<file path="src/rtl/cache_fill_fsm_pkg.sv">
// -----------------------------------------------------------------------------
// cache_fill_fsm_pkg
//   Shared constants and the state encoding for the cache block fill engine.
//   FILL_WORDS : 16-bit words per cache block
//   BLK_OFF_W  : byte-offset width of one block (16 bytes)
//   state_e    : IDLE waits for a miss, FILL issues reads and writes returns
// -----------------------------------------------------------------------------
package cache_fill_fsm_pkg;

    localparam int FILL_WORDS = 8;
    localparam int BLK_OFF_W  = 4;

    typedef enum logic {
        IDLE = 1'b0,
        FILL = 1'b1
    } state_e;

endpackage

</file>
<file path="src/rtl/cache_fill_fsm_counter.sv">
// -----------------------------------------------------------------------------
// fill_counter
//   Up-counter with enable and synchronous clear. Clear wins over enable.
//   clk, rst_n : clock, asynchronous active-low reset (count -> 0)
//   en         : increment this cycle
//   clr        : synchronous clear to 0
//   cnt        : current count
// -----------------------------------------------------------------------------
module fill_counter #(
    parameter int W = 4
) (
    input  logic         clk,
    input  logic         rst_n,
    input  logic         en,
    input  logic         clr,
    output logic [W-1:0] cnt
);

    logic [W-1:0] cnt_q, cnt_d;

    always_comb begin
        cnt_d = cnt_q;
        if (clr)
            cnt_d = '0;
        else if (en)
            cnt_d = cnt_q + W'(1);
    end

    always_ff @(posedge clk or negedge rst_n) begin
        if (!rst_n)
            cnt_q <= '0;
        else
            cnt_q <= cnt_d;
    end

    assign cnt = cnt_q;

endmodule

</file>
<file path="src/rtl/cache_fill_fsm.sv">
// -----------------------------------------------------------------------------
// cache_fill_fsm
//   Memory-side responder for one cache port. On a miss it reads the whole
//   16-byte block from backing memory, streams every returned word into the
//   data array and pulses the tag write alongside the last word.
//   miss_detected/miss_address       : miss from the cache lookup (comb.)
//   memory_data_valid/memory_data    : in-order word return from memory
//   fsm_busy                         : pipeline stall request
//   mem_read_en/memory_address       : one read issue per cycle
//   write_data_array/fill_address/
//   fill_data                        : data array write port
//   write_tag_array                  : tag/valid write, one-cycle pulse
// -----------------------------------------------------------------------------
module cache_fill_fsm
    import cache_fill_fsm_pkg::*;
#(
    parameter int WORDS = FILL_WORDS,
    parameter int AW    = 16
) (
    input  logic          clk,
    input  logic          rst_n,
    input  logic          miss_detected,
    input  logic [AW-1:0] miss_address,
    input  logic          memory_data_valid,
    input  logic [15:0]   memory_data,
    output logic          fsm_busy,
    output logic          mem_read_en,
    output logic [AW-1:0] memory_address,
    output logic          write_data_array,
    output logic [AW-1:0] fill_address,
    output logic [15:0]   fill_data,
    output logic          write_tag_array
);

    // One extra bit so the issue counter can sit at WORDS once all reads are out.
    localparam int CW = $clog2(WORDS) + 1;

    localparam logic [AW-1:0] BLK_MASK =
        ~{{(AW-BLK_OFF_W){1'b0}}, {BLK_OFF_W{1'b1}}};

    state_e        state_q, state_d;
    logic [AW-1:0] base_q, base_d;
    logic [CW-1:0] issue_cnt, ret_cnt;
    logic          issue_en, ret_en, fill_done;
    logic [AW-1:0] issue_off, ret_off;

    always_comb begin
        issue_en  = (state_q == FILL) && (issue_cnt < CW'(WORDS));
        ret_en    = (state_q == FILL) && memory_data_valid;
        fill_done = ret_en && (ret_cnt == CW'(WORDS - 1));
        // Word index -> byte offset (16-bit words).
        issue_off = AW'({issue_cnt, 1'b0});
        ret_off   = AW'({ret_cnt, 1'b0});

        state_d = state_q;
        base_d  = base_q;
        case (state_q)
            IDLE: begin
                if (miss_detected) begin
                    state_d = FILL;
                    base_d  = miss_address & BLK_MASK;
                end
            end
            FILL: begin
                if (fill_done)
                    state_d = IDLE;
            end
            default: state_d = IDLE;
        endcase
    end

    always_ff @(posedge clk or negedge rst_n) begin
        if (!rst_n) begin
            state_q <= IDLE;
            base_q  <= '0;
        end else begin
            state_q <= state_d;
            base_q  <= base_d;
        end
    end

    fill_counter #(.W(CW)) u_issue_cnt (
        .clk   (clk),
        .rst_n (rst_n),
        .en    (issue_en),
        .clr   (fill_done),
        .cnt   (issue_cnt)
    );

    fill_counter #(.W(CW)) u_ret_cnt (
        .clk   (clk),
        .rst_n (rst_n),
        .en    (ret_en),
        .clr   (fill_done),
        .cnt   (ret_cnt)
    );

    always_comb begin
        // Stall in the miss cycle itself; the rst_n term keeps it low while
        // reset is held even if the cache still reports a miss.
        fsm_busy         = (state_q == FILL) || (rst_n && miss_detected);
        mem_read_en      = issue_en;
        memory_address   = issue_en ? base_q + issue_off : '0;
        write_data_array = ret_en;
        fill_address     = ret_en ? base_q + ret_off : '0;
        fill_data        = ret_en ? memory_data : '0;
        write_tag_array  = fill_done;
    end

endmodule

</file>
<file path="config.mk">
export PLATFORM = asap7
export DESIGN_NAME = cache_fill_fsm
export DESIGN_NICKNAME = d
export VERILOG_FILES = /design/src/rtl/cache_fill_fsm_pkg.sv /design/src/rtl/cache_fill_fsm_counter.sv /design/src/rtl/cache_fill_fsm.sv
export SDC_FILE = /design/constraint.sdc
export NUM_CORES = 1
export LEC_CHECK = 0
export ABC_AREA = 1
export BUFFER_PORTS_ARGS = -buffer_cell BUFx3_ASAP7_75t_R
export CORE_MARGIN = 1
export CORE_UTILIZATION = 44
export CORNER = WC
export DETAILED_ROUTE_END_ITERATION = 10
export PLACE_DENSITY = 0.79
export SKIP_LAST_GASP = 1
export SYNTH_ARGS = -nofsm -noshare
export SYNTH_HDL_FRONTEND = slang
export SYNTH_SLANG_ARGS = --single-unit
export TNS_END_PERCENT = 5
</file>
<file path="constraint.sdc">
# times in ps, capacitances in fF
create_clock -name clk -period 320 [get_ports clk]
set_input_delay 48 -clock clk [delete_from_list [all_inputs] [get_ports clk]]
set_output_delay 48 -clock clk [all_outputs]
set_load 10 [all_outputs]
</file>
Word level (Yosys, flattened, before mapping) --
Index checks and enable logic that the tools add are counted.
Operators by class: magnitude comparators 1, reduce and logical (&&, ||, !) cells 8, bitwise logic cells 1, $add $sub $neg 4, multiplexer cells 10, equal/unequal tests 1
Operators with widths (count):
- 2-to-1 mux 16 bit | 3
- adder 16 x 5 -> 16 bit | 2
- 2-to-1 mux 4 bit | 4
- adder 4 x 1 -> 4 bit, second input constant | 2
- == test 4 x 3 -> 1 bit, second input constant | 1
- logical AND 1 bit | 4
- < comparator 4 bit, second input constant | 1
- nonzero test 2 bit | 2
- 2-to-1 mux 1 bit | 2
- one-hot mux 1 bit (2 select lines) | 1
- AND reduction 2 bit | 1
- logical OR 1 bit | 1
- NOT 1 bit | 1
Storage, ports and cells: input bits 36, register bits after elaboration 21

Longest topological paths before layout --
Gate-level depths: netlist of run 1.
depth in word-level cells 4, depth in mapped cells 7

Hierarchy --
A second synthesis of run 1 with hierarchy kept.
Unflattened totals: cell total of the unflattened synthesis 231, area, all modules 27.717 um2
By module, submodules not included:
- cache_fill_fsm | cells an instance 177, instances 1, area an instance 20.077 um2
- fill_counter | cells an instance 27, instances 2, area an instance 3.820 um2

Worst setup path before layout of run 1 --
Ideal clock, no wire load.
path type reg-to-output, from register state_q, to output memory_address[10], cell stages (with the launch flop) 6, setup slack -90.5 ps, data required time 272.0 ps, buffers on the path 1, arrival 362.5 ps, path through DFFASRHQNx1 -> INVx5 -> NAND2x2 -> BUFx3 -> INVx2 -> OA21x2
On the way: longest elaborated chain between the ends 2
RTL lines:
- from (decl) | line cache_fill_fsm.sv:41 | state_e state_q, state_d;
- from (signal assigned) | line cache_fill_fsm.sv:77 | state_q <= state_d;
- logical AND 1 bit | line cache_fill_fsm.sv:48 | issue_en = (state_q == FILL) && (issue_cnt < CW'(WORDS));
- net mem_read_en | line cache_fill_fsm.sv:27 | output logic mem_read_en,
- 2-to-1 mux 16 bit | line cache_fill_fsm.sv:103 | memory_address = issue_en ? base_q + issue_off : '0;
- to (decl) | line cache_fill_fsm.sv:28 | output logic [AW-1:0] memory_address,
The timed path passes the listed nets, and every way through them passes these cells.

Final worst setup path of run 1 --
from register base_q[6], to output fill_address[12]
On the way: longest elaborated chain between the ends 2
RTL lines:
- from (decl) | line cache_fill_fsm.sv:42 | logic [AW-1:0] base_q, base_d;
- from (signal assigned) | line cache_fill_fsm.sv:78 | base_q <= base_d;
- adder 16 x 5 -> 16 bit | line cache_fill_fsm.sv:105 | fill_address = ret_en ? base_q + ret_off : '0;
- 2-to-1 mux 16 bit | line cache_fill_fsm.sv:105
- to (decl) | line cache_fill_fsm.sv:30 | output logic [AW-1:0] fill_address,
No other way between the ends.

==> results of run 1 <==
## critical path, stage by stage, from the launching register on
cell         delay, ps
DFFASRHQNx1        122
NOR2x2              38
NAND2x2             32
NOR2x2              38
AO21x1              44
NOR2x1              20
BUFx6f              37
## final timing paths
check / cells past startpoint / slack [ps] / start / endpoint
setup / recovery: 6 / -133 / base_q[6] / fill_address[12]
hold / removal: 2 / 12 / rst_n / base_q[13]
setup reg to reg: 6 / -22 / state_q / u_ret_cnt.cnt[2]
hold reg to reg: 2 / 118 / u_ret_cnt.cnt[0] / u_ret_cnt.cnt[3]
max in group asynchronous: 2 / 267 / rst_n / u_ret_cnt.cnt[1]
min in group clk: 3 / 12 / miss_address[10] / base_q[10]
## metrics by stage
step	total power, W	setup TNS [ps]	cell area [um2]	std cells	setup slack (ps)
2_1_floorplan	0.0004821	-2032	25.14	220	-87.01
5_1_grt	0.0006674	-6702	37.05	393	-153.6
3_5_place_dp	0.0006100	-1698	36.09	385	-53.22
3_3_place_gp	0.0006057	-1555	36.09	385	-49.27
4_1_cts	0.0006487	-5782	37.05	393	-132.8
6_report	0.0006467	-5783	37.05	393	-133.5
## cells in the mapped netlist (2+ instances only)
cell	n
AND2x2	8
NOR2x1	31
INVx1	21
INVx2	3
NOR3x1	2
NAND2x1	14
AND3x1	32
XOR2x2	3
NAND2x2	4
OAI21x1	4
AO21x1	16
DFFASRHQNx1	21
NOR2x2	5
OA21x2	6
BUFx3	2
AOI21x1	12
BUFx2	7
## final cells by class
class	instances	area (um2)	share of cell area, %
flip-flops and latches	21	7.961	21.49
multi-input cells	139	13.82	37.31
clock buffers	4	0.2916	0.7871
tie cells	23	1.006	2.715
well taps	54	1.575	4.250
repair buffers	127	11.11	29.99
inverters	25	1.283	3.463
## sequential cells by signal, summed over array words and instances (netlist names)
| name | count |
|---|---|
| state_q | 1 |
| u_ret_cnt.cnt | 4 |
| base_q | 12 |
| u_issue_cnt.cnt | 4 |
## power breakdown
| part | switching (W) | internal (W) | total [W] |
|---|---|---|---|
| clock network | 0.0000190 | 0.00000993 | 0.0000289 |
| registers | 0.0000295 | 0.000104 | 0.000133 |
| logic | 0.000304 | 0.000181 | 0.000485 |
## routing by layer
layer | global-route usage, % | wire length, um | vias up
M7 | 0 | 0 | -
M6 | 0 | 0 | 0
M2 | 17.86 | 206 | 1077
M4 | 1.816 | 48 | 64
M3 | 17.60 | 294 | 142
M5 | 4.576 | 48 | 0
M1 | - | - | 889
## timing repair
action	in CTS	in global routing
hold buffers	2	0
setup buffers	2	0
endpoints found under the setup margin	68	69
endpoints found under the hold margin	2	0
gates resized for setup	7	0
pin swaps	2	0
## cell families (layout without fill, tap and decap cells)
| family | Yosys count | after routing |
|---|---|---|
| AO/OA/AOI/OAI | 39 | 39 |
| XOR/XNOR | 3 | 3 |
| AND/OR/NAND/NOR | 97 | 97 |
| other | 2 | 23 |
| flip-flops | 21 | 21 |
| buffers and inverters | 37 | 156 |
==> out/results.tsv, run 1 <==
metric	value	unit
post-DP HPWL	515.9	um
Synth-to-Final Area Change	53.90	%
dominant cell type by area after synthesis	DFFASRHQNx1	
row count	27	
min-delay worst type	primary input to async pin	
H-tree Lvls	1	
Fill cells	321	
Top Ports	88	
WP data arrival	406	ps
unrepaired setup endpoints after global routing	true	
clk slew on worst S/H paths	57	ps
drt total wl	598	um
CP Max Fanout	7	
pin count of the biggest net entering global routing	22	
share of the synthesized area in the top cell type	33.07	%
startpoint types	flip-flop	
Clock Skews	6.510	ps
Required @ worst endpoint	272	ps
Fin. Hold Viols	0	
final core utilization	69.20	%
overall die area	88.28	um2
Diodes inserted	0	
asr flop ratio synth	100.0	%
simple-gate portion of the synthesized area	38.34	%
Adder-Cell Fraction of Synth Area	0	%
first-pass GRT wire length	969	um
synth warn	1	
final setup vio count	67	
crit path setup slack, layout	-133.5	ps
core outline area	53.54	um2
Die Ht	9.396	um
Die Width	9.396	um
clock root buffer	BUFx2	
Initial Utilization	44.96	%
Final Critical Period	453.5	ps
vias in the first global route	2198	
Hold WS	11.73	ps
Compound-Gate Fraction of Synth Area	16.84	%
Routed WL per cell	1.522	um
drt pass-1 iters	4	
power density over the cells	17450	nW/um2
average size of a mapped cell	0.1210	um2
DRC	0	
Seq cells post-synth	21	
share of layout cells above drive strength 1	47.79	%
Max Clk Rate	2.205	GHz
total grt overflow	0	
CTS Buffer Depth	2	
Port Buffer Count	81	
worst slew pin tran	143.6	ps
Num CTS Buffers	3	
CTS tree	built	
Leak Pwr	466.9	nW
mapped cell area	24.07	um2
crit end category	output port	
failing checks	setup timing	
vias per cell	5.527	
vias	2172	
most frequent cells in the layout	BUFx3 (81), BUFx2 (40), AND3x1 (32)	
MaxCap Viol Count	0	
Detail Route Antenna Nets	0	
Final nets	376	
most common cell after layout, fill and taps aside	BUFx3	
clock sinks	21	
max_slew headroom	55.13	%
largest cells by area after synthesis	DFFASRHQNx1 (33%), AND3x1 (12%), NOR2x1 (11%)	
initial drt markers	61	
worst vdd ir	3.806	mV
Slew Viols, Final	0	
xor-xnor portion of the synthesized cell area	1.999	%
GRT Total Usage	8.588	%
largest family of logic cells by synthesized area	simple AND/OR/NAND/NOR gates	
Unique masters post-synth	25	
Clk Latency, worst-skew pair	71	ps
Post-Synthesis Cells	199	
status	finished with violations	
RD Place Congestion	0.5463	
period utilization	141.7	%
sequential-to-total area share from yosys stat	33.07	%
Worst Path Class, Setup	flip-flop to output port	
top_reg_cell synth	DFFASRHQNx1	
Note: power is estimated with default switching activity, not from simulation.
==> inputs of run 2 (changes only) <==
--- a/config.mk
+++ b/config.mk
@@ -11,6 +11,7 @@
 export CORE_UTILIZATION = 44
 export CORNER = WC
 export DETAILED_ROUTE_END_ITERATION = 10
+export MAX_ROUTING_LAYER = M5
 export PLACE_DENSITY = 0.79
 export SKIP_LAST_GASP = 1
 export SYNTH_ARGS = -nofsm -noshare
==> out/results.tsv, run 2 (same netlist as run 1, synthesis figures left out) <==
metric	value	unit	change
status	finished with violations		
failing checks	setup timing		
DRC	0		unchanged
CTS tree	built		
CP most frequent cell	NOR2x2		
Setup Total Neg Slack	-5793	ps	-9.520 ps
design area	37.73	um2	+1.8%
RD Place Congestion	0.5740		+5.1%
share of layout cells above drive strength 1	48.54	%	+0.75 points
most frequent cells in the layout	BUFx3 (78), BUFx2 (41), AND3x1 (32)		
row count	27		unchanged
Max Clk Rate	2.218	GHz	+0.59%
Diodes inserted	0		unchanged
Clock Power Share	5.5	%	+1.0 points
Fill cells	313		-2.5%
overall die area	88.28	um2	unchanged
WP data arrival	403	ps	-3 ps
combinational power share	74.5	%	-0.4 points
Synth-to-Final Area Change	56.75	%	
Worst Path Class, Setup	flip-flop to output port		
vias in the first global route	2203		+0.23%
Routed WL per cell	1.497	um	-1.6%
max_slew headroom	55.27	%	+0.14 points
min-delay worst type	primary input to async pin		
Most flops, register	base_q		
slowest cell on the critical path	DFFASRHQNx1		
Final Critical Period	450.8	ps	-2.648 ps
CTS Buffer Depth	2		unchanged
final setup vio count	68		+1.5%
Sequential Power Share	20.0	%	-0.6 points
Clk Latency, worst-skew pair	70	ps	about the same
CP Launch Point	base_q[6]		
GRT Total Usage	11.02	%	+2.4 points
total grt overflow	0		unchanged
core outline area	53.54	um2	unchanged
Die Ht	9.396	um	unchanged
crit end category	output port		
worst vdd ir	4.234	mV	+11%
Sw Ratio	53.37	%	-1.1 points
post-DP HPWL	508.9	um	-1.4%
Slew Viols, Final	0		unchanged
crit path setup slack, layout	-130.8	ps	+2.648 ps
most common cell after layout, fill and taps aside	BUFx3		
startpoint types	flip-flop		
power density over the cells	17620	nW/um2	+0.96%
clock sinks	21		unchanged
pin count of the biggest net entering global routing	22		unchanged
Final Non-Filler Cells	396		+0.76%
max incr delay on CP	121	ps	about the same
vias	2227		+2.5%
vias per cell	5.624		+1.8%
final core utilization	70.48	%	+1.3 points
clock root buffer	BUFx2		
M3 WL	286	um	-2.7%
CP Cell Sequence	NOR2x2, NAND2x2, NOR2x2, AO21x1, NOR2x1, BUFx6f		
Required @ worst endpoint	272	ps	about the same
Initial Utilization	44.96	%	unchanged
drt pass-1 iters	4		unchanged
drt total wl	593	um	-0.84%
max reg flops	12		unchanged
NetSw	0.0003549	W	+0.79%
DR WL M4	58	um	+21%
first-pass GRT wire length	974	um	+0.52%
Tot Pwr	0.0006650	W	+2.8%
Clock Skews	7.702	ps	+1.192 ps
Leak Pwr	484.4	nW	+3.7%
period utilization	140.9	%	-0.83 points
H-tree Lvls	1		unchanged
worst slew pin tran	143.1	ps	-0.4582 ps
Fin. Hold Viols	0		unchanged
Port Buffer Count	81		unchanged
MaxCap Viol Count	0		unchanged
clk slew on worst S/H paths	60	ps	+3 ps
Top Ports	88		unchanged
Final nets	379		+0.80%
dpl cells	385		unchanged
unrepaired setup endpoints after global routing	true		
Die Width	9.396	um	unchanged
P_int	0.0003096	W	+5.3%
Area after DPL	36.09	um2	unchanged
Detail Route Antenna Nets	0		unchanged
CP Max Fanout	7		unchanged
FF-to-FF Start	state_q		
M2 WL	200	um	-2.9%
Num CTS Buffers	3		unchanged
initial drt markers	21		-66%
==> run 2: final cells by class <==
class	instances	area, um2	area share, %
clock buffers	4	0.4228	1.121
inverters	25	1.283	3.400
multi-input cells	139	13.94	36.94
flip-flops and latches	21	7.961	21.10
well taps	54	1.575	4.173
tie cells	23	1.006	2.666
repair buffers	130	11.55	30.60
==> run 2: what timing repair did <==
action,4_1_cts,5_1_grt
setup buffers,5,0
resized for setup,16,0
endpoints found under the setup margin,68,69
endpoints found under the hold margin,2,0
hold buffers,2,0
pin swaps,7,1
==> run 2: per-stage QoR <==
step,worst slack [ps],hold WS [ps]
floorplan,-87.01,19.75
global placement,-49.33,83.09
detailed placement,-50.81,83.27
CTS,-129.0,10.27
global route,-146.5,7.197
finish,-130.8,10.19
==> run 2: critical path, delay by kind of cell (launching register included) <==
kind | cells | cell delay (ps)
DFF | 1 | 121
and+or+nand+nor | 4 | 129
AOI/OAI and AO/OA | 1 | 43
buffers and inverters | 1 | 36
==> run 2: path summary, 6_finish.rpt <==
| kind | cells after the start | endpoint | slack (ps) |
|---|---|---|---|
| hold / removal | 2 | base_q[13] | 10 |
| hold reg to reg | 2 | u_ret_cnt.cnt[3] | 117 |
| min in group clk | 3 | base_q[10] | 12 |
| setup / recovery | 6 | fill_address[12] | -131 |
| max in group asynchronous | 2 | u_ret_cnt.cnt[2] | 264 |
| setup reg to reg | 5 | base_q[5] | -28 |
==> run 2: power by group through the flow <==
stage | logic (W) | registers (W) | clock network [W]
2_1_floorplan | 0.000345 | 0.000137 | 0
3_3_place_gp | 0.000471 | 0.000134 | 0
3_5_place_dp | 0.000475 | 0.000135 | 0
4_1_cts | 0.000498 | 0.000133 | 0.0000372
5_1_grt | 0.000512 | 0.000135 | 0.0000390
6_report | 0.000495 | 0.000133 | 0.0000367
==> run 2: per-layer routing <==
metal | track usage (%) | part of all wire [%] | up-vias
M1 | - | - | 895
M2 | 18.26 | 34 | 1107
M3 | 16.92 | 48 | 162
M4 | 1.863 | 9.8 | 63
M5 | 4.284 | 8.1 | 0
M6 | - | 0 | 0
M7 | - | 0 | -
==> inputs of run 3 (changes only) <==
--- a/config.mk
+++ b/config.mk
@@ -5,14 +5,12 @@
 export SDC_FILE = /design/constraint.sdc
 export NUM_CORES = 1
 export LEC_CHECK = 0
-export ABC_AREA = 1
 export BUFFER_PORTS_ARGS = -buffer_cell BUFx3_ASAP7_75t_R
 export CORE_MARGIN = 1
-export CORE_UTILIZATION = 44
+export CORE_UTILIZATION = 30
 export CORNER = WC
 export DETAILED_ROUTE_END_ITERATION = 10
 export MAX_ROUTING_LAYER = M5
-export PLACE_DENSITY = 0.79
 export SKIP_LAST_GASP = 1
 export SYNTH_ARGS = -nofsm -noshare
 export SYNTH_HDL_FRONTEND = slang
==> out/results.tsv, run 3 <==
metric	value	unit	change
M2 WL	189	um	-5.5%
largest cells by area after synthesis	DFFASRHQNx1 (39%), NOR2x1 (13%), AND3x1 (12%)		
max incr delay on CP	108	ps	-13 ps
most common cell after layout, fill and taps aside	BUFx3		
drt total wl	540	um	-8.9%
clk slew on worst S/H paths	63	ps	+3 ps
P_int	0.0003235	W	+4.5%
Fill cells	406		+30%
startpoint types	flip-flop		
DRC	0		unchanged
dominant cell type by area after synthesis	DFFASRHQNx1		
Port Buffer Count	81		unchanged
drt pass-1 iters	2		-2
row count	30		+11%
Slew Viols, Final	0		unchanged
max reg flops	12		unchanged
Max Clk Rate	1.966	GHz	-11%
power density over the cells	20400	nW/um2	+16%
GRT Total Usage	8.542	%	-2.5 points
final setup vio count	53		-22%
M3 WL	253	um	-12%
CTS Buffer Depth	2		unchanged
Leak Pwr	420.9	nW	-13%
Die Ht	10.24	um	+8.9%
vias per cell	5.360		-4.7%
period utilization	158.9	%	+18 points
share of layout cells above drive strength 1	53.49	%	+5.0 points
Most flops, register	base_q		
Clock Skews	8.280	ps	+0.5780 ps
MaxCap Viol Count	0		unchanged
Synth-to-Final Area Change	66.83	%	
vias in the first global route	1925		-13%
worst slew pin tran	141.5	ps	-1.600 ps
slowest cell on the critical path	DFFASRHQNx1		
Num CTS Buffers	3		unchanged
max_slew headroom	55.77	%	+0.50 points
Unique masters post-synth	26		+4.0%
crit path setup slack, layout	-188.6	ps	-57.76 ps
asr flop ratio synth	100.0	%	unchanged
RD Place Congestion	0.5574		-2.9%
combinational power share	77.1	%	+2.6 points
total grt overflow	0		unchanged
pin count of the biggest net entering global routing	22		unchanged
unrepaired setup endpoints after global routing	true		
clock root buffer	BUFx2		
sequential-to-total area share from yosys stat	39.11	%	+6.0 points
Final Critical Period	508.6	ps	+57.76 ps
DR WL M4	40	um	-31%
overall die area	104.8	um2	+19%
Seq cells post-synth	21		unchanged
vias	1935		-13%
Final nets	338		-11%
top post-synthesis cells by count	NOR2x1 (30), AND3x1 (28), DFFASRHQNx1 (21)		
Sw Ratio	53.24	%	-0.12 points
worst vdd ir	3.757	mV	-11%
failing checks	setup timing		
top_reg_cell synth	DFFASRHQNx1		
Tot Pwr	0.0006928	W	+4.2%
most frequent cells in the layout	BUFx3 (86), BUFx2 (41), NOR2x1 (30)		
CP Max Fanout	4		-3
post-DP HPWL	449.2	um	-12%
Detail Route Antenna Nets	0		unchanged
crit end category	output port		
Post-Synthesis Cells	157		-21%
share of the synthesized area in the top cell type	39.11	%	+6.0 points
Sequential Power Share	18.7	%	-1.3 points
Top Ports	88		unchanged
Diodes inserted	0		unchanged
synth warn	1		unchanged
status	finished with violations		
clock sinks	21		unchanged
CTS tree	built		
Hold WS	9.646	ps	-0.5400 ps
Clock Power Share	4.2	%	-1.3 points
mapped cell area	20.35	um2	-15%
CP Cell Sequence	OR3x2, BUFx3, OR4x2, NAND2x1, AND3x2, BUFx6f		
Die Width	10.24	um	+8.9%
first-pass GRT wire length	861	um	-12%
pre-CTS WS	-105.8	ps	-55.03 ps
average size of a mapped cell	0.1296	um2	+7.2%
Routed WL per cell	1.496	um	-0.11%
NetSw	0.0003689	W	+3.9%
H-tree Lvls	1		unchanged
core outline area	66.48	um2	+24%
Fin. Hold Viols	0		unchanged
Required @ worst endpoint	272	ps	about the same
Initial Utilization	30.61	%	-14 points
Clk Latency, worst-skew pair	73	ps	+3 ps
top-count cell post-synth	NOR2x1		
Worst Path Class, Setup	flip-flop to output port		
initial drt markers	34		+62%
min-delay worst type	primary input to async pin		
WP data arrival	461	ps	+58 ps
run 3: final cells by class:
| type | count | area (um2) | share of cell area (%) |
|---|---|---|---|
| inverter | 7 | 0.3062 | 0.9017 |
| multi-input combinational | 114 | 11.08 | 32.63 |
| clock buffer | 3 | 0.2187 | 0.6441 |
| clock inverter | 1 | 0.08748 | 0.2576 |
| timing repair buffer | 132 | 11.55 | 34.01 |
| tie | 23 | 1.006 | 2.963 |
| tap | 60 | 1.750 | 5.152 |
| sequential | 21 | 7.961 | 23.44 |
run 3: per-stage QoR:
step / TNS (ps) / std cells / util [%] / cell area [um2]
finish: -5917 / 361 / 51.07 / 33.96
global route: -6662 / 361 / 51.07 / 33.96
CTS: -6086 / 360 / 50.90 / 33.84
detailed placement: -1373 / 342 / 48.49 / 32.24
global placement: -1295 / 342 / 48.49 / 32.24
floorplan: -2198 / 178 / - / 21.49
run 3: timing repair:
action                                  4_1_cts  5_1_grt
pin swaps                                     3        2
hold endpoints to repair                     13        0
hold buffers                                 13        0
setup buffers                                 1        1
endpoints found under the setup margin       53       54
resized for setup                             7        3
run 3: worst paths after layout:
kind / start / end / slack, ps / cells after the start
max: u_ret_cnt.cnt[3] / fill_address[12] / -189 / 6
min: rst_n / u_ret_cnt.cnt[3] / 10 / 2
max reg2reg: state_q / u_issue_cnt.cnt[1] / -7 / 4
min reg2reg: u_issue_cnt.cnt[0] / u_issue_cnt.cnt[0] / 103 / 2
max in group asynchronous: rst_n / base_q[14] / 270 / 2
min in group clk: miss_address[10] / base_q[10] / 18 / 3
run 3: critical path, delay by kind of cell, from the launching register on:
kind / cells / cell delay, ps
simple gates: 4 / 208
flops: 1 / 108
buf+inv: 2 / 70
run 3: power groups by stage:
stage	Sequential, W	Combinational [W]	Clock [W]
final	0.000129	0.000534	0.0000293
after CTS	0.000129	0.000534	0.0000299
after detailed placement	0.000131	0.000524	0
after floorplan	0.000147	0.000369	0
after global routing	0.000132	0.000551	0.0000311
after global placement	0.000131	0.000524	0
run 3: cells by family after synthesis:
group / Yosys count / synth area share [%]
AO/OA/AOI/OAI: 18 / 8.381
XOR/XNOR: 7 / 5.516
buffers and inverters: 20 / 6.877
flip-flops: 21 / 39.11
other: 2 / 0.4298
AND/OR/NAND/NOR: 89 / 39.68
run 3: metal layers:
metal	track usage [%]	vias to the layer above	part of all wire, %
M3	12.32	116	47
M7	-	-	0
M1	-	781	-
M2	13.71	969	35
M4	2.484	69	7.4
M5	3.837	0	10
M6	-	0	0
